[src/rtl/time_set_ctrl_pkg.sv]
// Shared definitions for the time-entry front end.
// - state_t     : edit FSM states (IDLE, EDIT_H, EDIT_M, EDIT_S, COMMIT)
// - HOUR_MAX    : largest legal hour value
// - MIN_SEC_MAX : largest legal minute/second value
// - FIELD_*     : codes driven on the field output
// - wrap_step() : +1/-1 with wrap-around inside 0..max
package time_set_ctrl_pkg;

  typedef enum logic [2:0] {
    IDLE   = 3'd0,
    EDIT_H = 3'd1,
    EDIT_M = 3'd2,
    EDIT_S = 3'd3,
    COMMIT = 3'd4
  } state_t;

  localparam logic [7:0] HOUR_MAX    = 8'd23;
  localparam logic [7:0] MIN_SEC_MAX = 8'd59;

  localparam logic [1:0] FIELD_NONE = 2'd0;
  localparam logic [1:0] FIELD_HOUR = 2'd1;
  localparam logic [1:0] FIELD_MIN  = 2'd2;
  localparam logic [1:0] FIELD_SEC  = 2'd3;

  // One step up or down with wrap. An out-of-range value is pulled back
  // into range, so the edited value can never escape 0..max.
  function automatic logic [7:0] wrap_step(input logic [7:0] v,
                                           input logic [7:0] max,
                                           input logic       up);
    if (up) return (v >= max) ? 8'd0 : v + 8'd1;
    else    return (v == 8'd0 || v > max) ? max : v - 8'd1;
  endfunction

endpackage

[src/rtl/time_set_ctrl_key_debounce.sv]
// key_debounce: push-button conditioner.
// Raw key -> 2-FF synchroniser -> stability counter -> filtered level ->
// registered rising-edge pulse. The filtered level flips only after
// DEB_CYCLES consecutive synchronised samples disagree with it.
// Ports:
// - clk, rst : system clock, synchronous active-high reset (clears to released)
// - key      : raw asynchronous key, active-high
// - press    : one-cycle pulse, DEB_CYCLES+3 cycles after a clean press
module key_debounce #(
  parameter int DEB_CYCLES = 50_000
) (
  input  logic clk,
  input  logic rst,
  input  logic key,
  output logic press
);

  localparam int CW = $clog2(DEB_CYCLES + 1);

  logic          sync1;
  logic          sync2;
  logic          level;
  logic          level_d;
  logic [CW-1:0] cnt;

  always_ff @(posedge clk) begin
    if (rst) begin
      sync1   <= 1'b0;
      sync2   <= 1'b0;
      level   <= 1'b0;
      level_d <= 1'b0;
      cnt     <= '0;
      press   <= 1'b0;
    end else begin
      sync1 <= key;
      sync2 <= sync1;
      // Any sample that agrees with the current level restarts the run.
      if (sync2 == level) begin
        cnt <= '0;
      end else if (cnt == CW'(DEB_CYCLES - 1)) begin
        level <= sync2;
        cnt   <= '0;
      end else begin
        cnt <= cnt + CW'(1);
      end
      level_d <= level;
      press   <= level & ~level_d;
    end
  end

endmodule

[src/rtl/time_set_ctrl.sv]
// time_set_ctrl: user-entry front end for the clock/alarm.
// Debounces five keys, lets the user edit an HH:MM:SS snapshot of the live
// time field by field, and emits a one-cycle load strobe on commit.
// Ports:
// - clk, rst                     : clock, synchronous active-high reset
// - key_edit/inc/dec/ok/esc      : raw active-high keys
// - cur_hour/min/sec             : live time, snapshotted on edit entry
// - set_hour/min/sec             : edited value (valid with load)
// - editing                      : high in EDIT_H/EDIT_M/EDIT_S
// - field                        : 0 none, 1 hour, 2 min, 3 sec
// - blink                        : toggles every BLINK_DIV cycles while editing
// - load                         : one-cycle strobe in COMMIT
// - fsm_state                    : current FSM state, for observation
// Handshake: load is a fire-and-forget strobe; set_* is valid in the same
// cycle and the reader has no back-pressure.
module time_set_ctrl
  import time_set_ctrl_pkg::*;
#(
  parameter int DEB_CYCLES = 50_000,
  parameter int BLINK_DIV  = 25_000_000
) (
  input  logic       clk,
  input  logic       rst,
  input  logic       key_edit,
  input  logic       key_inc,
  input  logic       key_dec,
  input  logic       key_ok,
  input  logic       key_esc,
  input  logic [7:0] cur_hour,
  input  logic [7:0] cur_min,
  input  logic [7:0] cur_sec,
  output logic [7:0] set_hour,
  output logic [7:0] set_min,
  output logic [7:0] set_sec,
  output logic       editing,
  output logic [1:0] field,
  output logic       blink,
  output logic       load,
  output state_t     fsm_state
);

  localparam int BW = (BLINK_DIV > 1) ? $clog2(BLINK_DIV) : 1;

  logic p_edit, p_inc, p_dec, p_ok, p_esc;

  key_debounce #(.DEB_CYCLES(DEB_CYCLES)) u_deb_edit (.clk(clk), .rst(rst), .key(key_edit), .press(p_edit));
  key_debounce #(.DEB_CYCLES(DEB_CYCLES)) u_deb_inc  (.clk(clk), .rst(rst), .key(key_inc),  .press(p_inc));
  key_debounce #(.DEB_CYCLES(DEB_CYCLES)) u_deb_dec  (.clk(clk), .rst(rst), .key(key_dec),  .press(p_dec));
  key_debounce #(.DEB_CYCLES(DEB_CYCLES)) u_deb_ok   (.clk(clk), .rst(rst), .key(key_ok),   .press(p_ok));
  key_debounce #(.DEB_CYCLES(DEB_CYCLES)) u_deb_esc  (.clk(clk), .rst(rst), .key(key_esc),  .press(p_esc));

  state_t     state, state_n;
  logic [7:0] hour_n, min_n, sec_n;
  logic       step_en, step_up;

  // inc and dec together cancel out.
  assign step_en = p_inc ^ p_dec;
  assign step_up = p_inc;

  always_ff @(posedge clk) begin
    if (rst) begin
      state    <= IDLE;
      set_hour <= 8'd0;
      set_min  <= 8'd0;
      set_sec  <= 8'd0;
    end else begin
      state    <= state_n;
      set_hour <= hour_n;
      set_min  <= min_n;
      set_sec  <= sec_n;
    end
  end

  // Priority inside the edit states: esc > ok > edit > inc/dec.
  always_comb begin
    state_n = state;
    hour_n  = set_hour;
    min_n   = set_min;
    sec_n   = set_sec;
    case (state)
      IDLE: begin
        if (p_edit) begin
          state_n = EDIT_H;
          hour_n  = cur_hour;
          min_n   = cur_min;
          sec_n   = cur_sec;
        end
      end
      EDIT_H, EDIT_M, EDIT_S: begin
        if (p_esc) begin
          state_n = IDLE;
        end else if (p_ok) begin
          state_n = COMMIT;
        end else if (p_edit) begin
          state_n = (state == EDIT_H) ? EDIT_M :
                    (state == EDIT_M) ? EDIT_S : EDIT_H;
        end else if (step_en) begin
          if (state == EDIT_H)      hour_n = wrap_step(set_hour, HOUR_MAX, step_up);
          else if (state == EDIT_M) min_n  = wrap_step(set_min, MIN_SEC_MAX, step_up);
          else                      sec_n  = wrap_step(set_sec, MIN_SEC_MAX, step_up);
        end
      end
      COMMIT:  state_n = IDLE;
      default: state_n = IDLE;
    endcase
  end

  always_comb begin
    editing = 1'b0;
    field   = FIELD_NONE;
    load    = 1'b0;
    case (state)
      EDIT_H: begin editing = 1'b1; field = FIELD_HOUR; end
      EDIT_M: begin editing = 1'b1; field = FIELD_MIN;  end
      EDIT_S: begin editing = 1'b1; field = FIELD_SEC;  end
      COMMIT: load = 1'b1;
      default: ;
    endcase
  end

  assign fsm_state = state;

  // Blink divider runs only while editing and restarts on every entry.
  logic [BW-1:0] blink_cnt;
  logic          blink_q;

  always_ff @(posedge clk) begin
    if (rst || !editing) begin
      blink_cnt <= '0;
      blink_q   <= 1'b0;
    end else if (blink_cnt == BW'(BLINK_DIV - 1)) begin
      blink_cnt <= '0;
      blink_q   <= ~blink_q;
    end else begin
      blink_cnt <= blink_cnt + BW'(1);
    end
  end

  // Masked so blink drops in the same cycle editing does.
  assign blink = blink_q & editing;

endmodule

[config.mk]
export PLATFORM = ihp-sg13g2
export DESIGN_NAME = time_set_ctrl
export DESIGN_NICKNAME = d
export VERILOG_FILES = /design/src/rtl/time_set_ctrl_pkg.sv /design/src/rtl/time_set_ctrl_key_debounce.sv /design/src/rtl/time_set_ctrl.sv
export SDC_FILE = /design/constraint.sdc
export NUM_CORES = 1
export LEC_CHECK = 0
export BUFFER_PORTS_ARGS = -buffer_cell sg13g2_buf_2
export CORE_MARGIN = 25
export CORE_UTILIZATION = 40
export CTS_CLUSTER_DIAMETER = 40
export CTS_CLUSTER_SIZE = 5
export DETAILED_ROUTE_END_ITERATION = 8
export GPL_ROUTABILITY_DRIVEN = 0
export PLACE_DENSITY = 0.56
export REMOVE_ABC_BUFFERS = 1
export SETUP_SLACK_MARGIN = 0.4
export SYNTH_ARGS = -nofsm -noshare
export SYNTH_HDL_FRONTEND = slang
export SYNTH_HIERARCHICAL = 1
export SYNTH_SLANG_ARGS = --single-unit
[constraint.sdc]
create_clock -name clk -period 3.22 [get_ports clk]
set_clock_uncertainty 0.2 [all_clocks]
set_input_delay 0 -clock clk [delete_from_list [all_inputs] [get_ports clk]]
set_output_delay 0 -clock clk [all_outputs]
set_load 0.005 [all_outputs]
==> flow_summary.toml, run 1 <==
[final_layout]
layout-drive-gt1-share = 0.118
layout_common_cells = "dfrbpq_1 (158), tiehi (158), nor2_1 (116), buf_2 (62), xnor2_1 (57)"
fillers = 2282
syn_to_final_growth_pct = 22.3
antennaDiodeCount = 0
layout.nets = 1287
postLayoutCellArea_um2 = 19400

[detailed_routing]
via_count = 7046
drt_wl_total_um = 27300
postRouteAntennaNets = 0
wl_per_cell_um = 21.7
vias_per_cell = 5.61
drt_iter0_markers = 419
drc_errors = 0
first_pass_iters = 4

[clocking]
postCtsSetupBuffers = 0
cts.htree.levels = 5
worstSkewPairLatency_ps = 370
clk_pin_slew_ps = 30
cts_buffers = 49
tritoncts = "done"
clock_path_buffers = 3
cts-root-buf = "buf_8"
cts.sinks = 158

[critical_path]
r2r-start = "fsm_state[0]$_SDFFE_PP0P_"
arrival_ps = 2070
cp_max_fo = 8
start_kind = "flip-flop"
critPathLaunch = "fsm_state[0]$_SDFFE_PP0P_"
worstSetupPathType = "reg2reg"
r2r_setup_slack_ps = 1200
reg2reg_depth = 8
worst_ep_required_time_ps = 3270
end_kind = "flip-flop"
worst_r2r_endpoint = "set_hour[0]$_SDFFE_PP0P_"

[synthesis]
yosys.area_share.xor_xnor = 0.0941
synthesis.instances = 956
synth_compound_area_frac = 0.0753
synthSimpleGateAreaFrac = 0.278
yosysWarnings = 8
synth.avg_cell_area_um2 = 16.6
synthMuxAreaShare = 0.00228
synth_comb_area_leader = "simple AND/OR/NAND/NOR gates"
synth_seq_area_share = 0.487
synth_ff_type = "dfrbpq_1"
ys_ff_latch = 158
synth.cell_area_um2 = 15900
synth.distinct_cells = 38

[timing]
period_needed_ps = 2020
fin_crit_sh = 0.626
slew_violations = 0
tightest_slew_ps = 468
setup_viol = 0
max_freq_ghz = 0.496
drv_fanout = 1
finalHoldViolCount = 0
rsz0062_at_grt = "false"
slew-limit-headroom = 0.813
tns_ps = 0

[power_and_ir_drop]
p_int_w = 0.00418
ir_drop_mv = 3.92
switchingPower_w = 0.000702
seq_power_share = 0.546
power_frac_comb = 0.018
p_sw_frac = 0.144
clkPwrFrac = 0.436
power.leakage_nw = 1320
powerDensity_nw_per_um2 = 252

[global_route]
antenna_found_initial = 0
overflow = 0
grt_pass1_wl_um = 45200
grt_pass1_vias = 7415
grt_max_degree = 17
grtUsageTotal = 0.0602

[place]
placed_area_um2 = 17200
portBuffers = 62
hpwl_um = 20300

[die]
io_pins = 63
die_w_um = 249
die_area_um2 = 62200
start_util = 0.407
rows = 52
dieHeight_um = 249
coreArea_um2 = 39100
tap_cells = 0

[outcome]
violations = "max-fanout violations"
status = "finished, violations left"

[worst_hold_path]
hp-start = "u_deb_ok/level_d$_SDFF_PP0_"
worst_hold_path_type = "reg2reg"
min_delay_worst_endpoint = "u_deb_ok/press$_SDFF_PP0_"
min_path_cells = 1

[run]
cap_violations = 0
critical path, stage by stage, from the launching register on:
cell and delay (ps):
dfrbpq_1 190, buf_1 160, inv_1 140, nor4_2 190, o21ai_1 240, buf_1 190
o21ai_1 120, a21oi_1 80, dlygate4sd3_1 390
sequential cells by signal, indices dropped and copies added (netlist names), 3 cells and up:
name and cells:
blink_cnt 25, fsm_state 3, set_hour 8, u_deb_dec/cnt 16, u_deb_ok/cnt 16, set_sec 8, u_deb_inc/cnt 16, u_deb_edit/cnt 16
u_deb_esc/cnt 16, set_min 8
synthesized netlist by cell type, types with 3 or more instances:
master,number,area (um2)
nand2b_1,15,136
a22oi_1,12,130
dfrbpq_1,158,7740
and4_1,17,247
xor2_1,46,668
nor2_1,116,842
nor2_2,20,218
and3_1,4,50.8
nor2b_1,20,181
buf_1,20,145
nor4_2,8,174
buf_4,11,160
nand4_1,47,512
or2_1,24,218
a221oi_1,13,189
nand3b_1,7,88.9
and2_1,11,99.8
a21oi_1,42,381
buf_2,15,136
tiehi,6,43.5
nor3_1,42,381
inv_1,44,240
buf_8,8,189
xnor2_1,57,827
nor4_1,24,261
a21o_2,5,72.6
o21ai_1,44,399
or4_1,3,43.5
or3_1,13,165
nand3_1,40,363
nand2_1,54,392
worst max-delay path by stage:
stage,cells past startpoint,to
finish,8,set_hour[0]$_SDFFE_PP0P_
global route,8,set_hour[0]$_SDFFE_PP0P_
CTS,8,set_hour[0]$_SDFFE_PP0P_
detailed placement,7,blink_cnt[12]$_SDFF_PP0_
global placement,7,blink_cnt[11]$_SDFF_PP0_
floorplan,5,set_hour[4]$_SDFFE_PP0P_
power groups by stage:
stage          registers, W  clock network, W  logic [W]
2_1_floorplan       0.00269                 0  0.0000318
6_report            0.00267           0.00213  0.0000894
3_3_place_gp        0.00269                 0  0.0000570
4_1_cts             0.00267           0.00218  0.0000876
5_1_grt             0.00267           0.00226   0.000100
3_5_place_dp        0.00269                 0  0.0000570
final cells by class:
cell class,count,area [um2],area share
sequential,158,7740,0.398
multi-input combinational,691,7140,0.368
timing repair buffer,153,1640,0.0844
clock buffer,49,1500,0.0774
tie,158,1150,0.0590
inverter,45,247,0.0127
clock inverter,2,10.9,0.000560
cell families (layout without fill, tap and decap cells):
| logic type | Yosys count | after routing |
|---|---|---|
| simple gates | 468 | 468 |
| flops | 158 | 158 |
| compound gates | 118 | 118 |
| xor+xnor | 103 | 103 |
| buf+inv | 101 | 249 |
| other cells | 6 | 158 |
| mux | 2 | 2 |
metal layers:
layer / global-route usage / vias up / routed length, um
Metal4: 0.000489 / 0 / 456
Metal5: 0 / - / 0
Metal1: - / 3857 / -
Metal2: 0.147 / 3106 / 14600
Metal3: 0.0978 / 83 / 12300
stage by stage:
stage                      util  power [W]  std cells  hold slack, ps  worst slack, ps
after detailed placement  0.439    0.00275       1159           -43.6             1430
after floorplan               -    0.00272       1052            -147             1550
final                     0.497    0.00489       1256            29.8             1200
after CTS                 0.497    0.00493       1256            25.5             1190
after global placement    0.439    0.00275       1159           -43.9             1460
after global routing      0.497    0.00503       1256            28.2              988
repair_timing:
| action | 4_1_cts | 5_1_grt |
|---|---|---|
| hold endpoints to repair | 50 | 0 |
| hold buffers | 46 | 0 |
| gates resized for setup | 0 | 0 |
| setup endpoints to repair | 0 | 0 |
(Power assumes the default switching activity.)
==> inputs of run 2 (changes only) <==
--- a/config.mk
+++ b/config.mk
@@ -12,7 +12,7 @@
 export CTS_CLUSTER_SIZE = 5
 export DETAILED_ROUTE_END_ITERATION = 8
 export GPL_ROUTABILITY_DRIVEN = 0
-export PLACE_DENSITY = 0.56
+export PLACE_DENSITY = 0.58
 export REMOVE_ABC_BUFFERS = 1
 export SETUP_SLACK_MARGIN = 0.4
 export SYNTH_ARGS = -nofsm -noshare
==> constraint.sdc (replaced) <==
create_clock -name clk -period 1.67 [get_ports clk]
set_clock_uncertainty 0.2 [all_clocks]
set_input_delay 0 -clock clk [delete_from_list [all_inputs] [get_ports clk]]
set_output_delay 0 -clock clk [all_outputs]
set_load 0.005 [all_outputs]
==> run 2 against run 1 <==
Against the previous run:
- the flow still finishes with violations (max-fanout violations)
- clock power grew 93%
- combinational power rose by 130%
- hold slack about the same
- final cell count increased by 11%
- sequential share of layout area decreased by 4.1 points
- maximum frequency increased by 47%
- highest routed layer is now Metal5
==> flow_summary.toml, run 2 (same netlist as run 1, synthesis figures left out) <==
[die]
dieHeight_um = 249
start_util = 0.407
tap_cells = 0
rows = 52
die_area_um2 = 62200
coreArea_um2 = 39100
io_pins = 63
die_w_um = 249

[detailed_routing]
vias_per_cell = 5.53
first_pass_iters = 5
via_count = 7716
drt_iter0_markers = 428
postRouteAntennaNets = 0
drt_wl_total_um = 30300
wl_per_cell_um = 21.7
drc_errors = 0

[timing]
finalHoldViolCount = 0
slew_violations = 0
rsz0062_at_grt = "true"
max_freq_ghz = 0.728
tns_ps = 0
period_needed_ps = 1370
fin_crit_sh = 0.823
hold_slack_ps = 30.1
setup_viol = 0
slew-limit-headroom = 0.890
tightest_slew_ps = 277
drv_fanout = 1

[critical_path]
worstPathCellList = "buf_8 -> or2_1 -> nand2_2 -> buf_2 -> buf_8 -> nor3_2 -> a221oi_1 -> a221oi_1"
arrival_ps = 1390
end_kind = "flip-flop"
slowest_stage = "dfrbpq_2"
cp_max_fo = 6
worst_ep_required_time_ps = 1690
worstSetupPathType = "reg2reg"
start_kind = "flip-flop"
slowest_delay_ps = 220

[place]
hpwl_um = 20300
placed_area_um2 = 17300
portBuffers = 62

[final_layout]
layout-drive-gt1-share = 0.274
layout_common_cells = "tiehi (158), dfrbpq_1 (106), buf_1 (103), buf_2 (90), nor2_1 (74)"
largest_reg_flops = 25
postLayoutCellArea_um2 = 21900
syn_to_final_growth_pct = 38.1
fillers = 2115
layout.nets = 1427
final_common_cell = "tiehi"
antennaDiodeCount = 0
top_register = "blink_cnt"

[clocking]
worstSkewPairLatency_ps = 370
tritoncts = "done"
cts_buffers = 49
cts.sinks = 158
cts-root-buf = "buf_8"
clk_pin_slew_ps = 30
cts.htree.levels = 5
clock_path_buffers = 3

[global_route]
grt_pass1_wl_um = 47400
grt_pass1_vias = 7759
overflow = 0
grt_max_degree = 17
grtUsageTotal = 0.0630
antenna_found_initial = 0

[run]
cap_violations = 0

[power_and_ir_drop]
ir_drop_mv = 7.74
powerDensity_nw_per_um2 = 432
power.leakage_nw = 1220

[outcome]
status = "finished, violations left"
violations = "max-fanout violations"

[worst_hold_path]
worst_hold_path_type = "reg2reg"
-- run 2: cell count changes in the layout (fill, tap and decap cells not counted), sizes merged --
cell         before  now
dlygate4sd3      46   51
dlygate4sd2       0    1
buf             156  290
-- run 2: per-layer routing --
metal   track usage  routed length [um]
Metal3        0.101               13000
Metal5            0                  34
Metal2        0.157               16400
Metal4     0.000419                 852
-- run 2: layout make-up --
cell class	count	area, um2	share of cell area
timing repair buffer	293	3510	0.160
multi-input combinational	691	7680	0.350
inverter	45	258	0.0117
sequential	158	7830	0.357
clock buffer	49	1500	0.0685
clock inverter	2	10.9	0.000496
tie	158	1150	0.0522
-- run 2: worst paths after layout --
path / startpoint / end / slack [ps] / depth (start not counted)
hold reg to reg: u_deb_dec/level_d$_SDFF_PP0_ / u_deb_dec/press$_SDFF_PP0_ / 30 / 1
hold / removal: u_deb_dec/level_d$_SDFF_PP0_ / u_deb_dec/press$_SDFF_PP0_ / 30 / 1
setup reg to reg: fsm_state[0]$_SDFFE_PP0P_ / set_sec[5]$_SDFFE_PP0P_ / 300 / 8
setup / recovery: fsm_state[0]$_SDFFE_PP0P_ / set_sec[5]$_SDFFE_PP0P_ / 300 / 8
-- run 2: report_power, final --
| part | internal [W] | switching [W] |
|---|---|---|
| sequential | 0.00515 | 0.00000505 |
| combinational | 0.000111 | 0.0000978 |
| clock | 0.00284 | 0.00128 |
| total | 0.00810 | 0.00138 |
-- run 2: metrics by stage --
step	instances	utilization	setup WS [ps]	total power (W)
after global routing	1396	0.562	214	0.00975
after global placement	1175	0.443	113	0.00530
after CTS	1351	0.530	309	0.00953
after floorplan	1052	-	2.85	0.00525
final	1396	0.562	296	0.00948
after detailed placement	1175	0.443	0.380	0.00530
-- run 2: repair_timing --
item	CTS	global route
setup buffers	73	45
cloned	0	0
setup endpoints to repair	98	110
hold buffers	52	0
hold endpoints to repair	47	0
pin swaps	76	125
resized for setup	113	168
-- run 2: critical path: cells and delay by family, from the launching register on --
kind                   cells  cell delay [ps]
AOI/OAI and AO/OA          2              290
and+or+nand+nor            3              240
DFF                        1              220
buffers and inverters      3              260
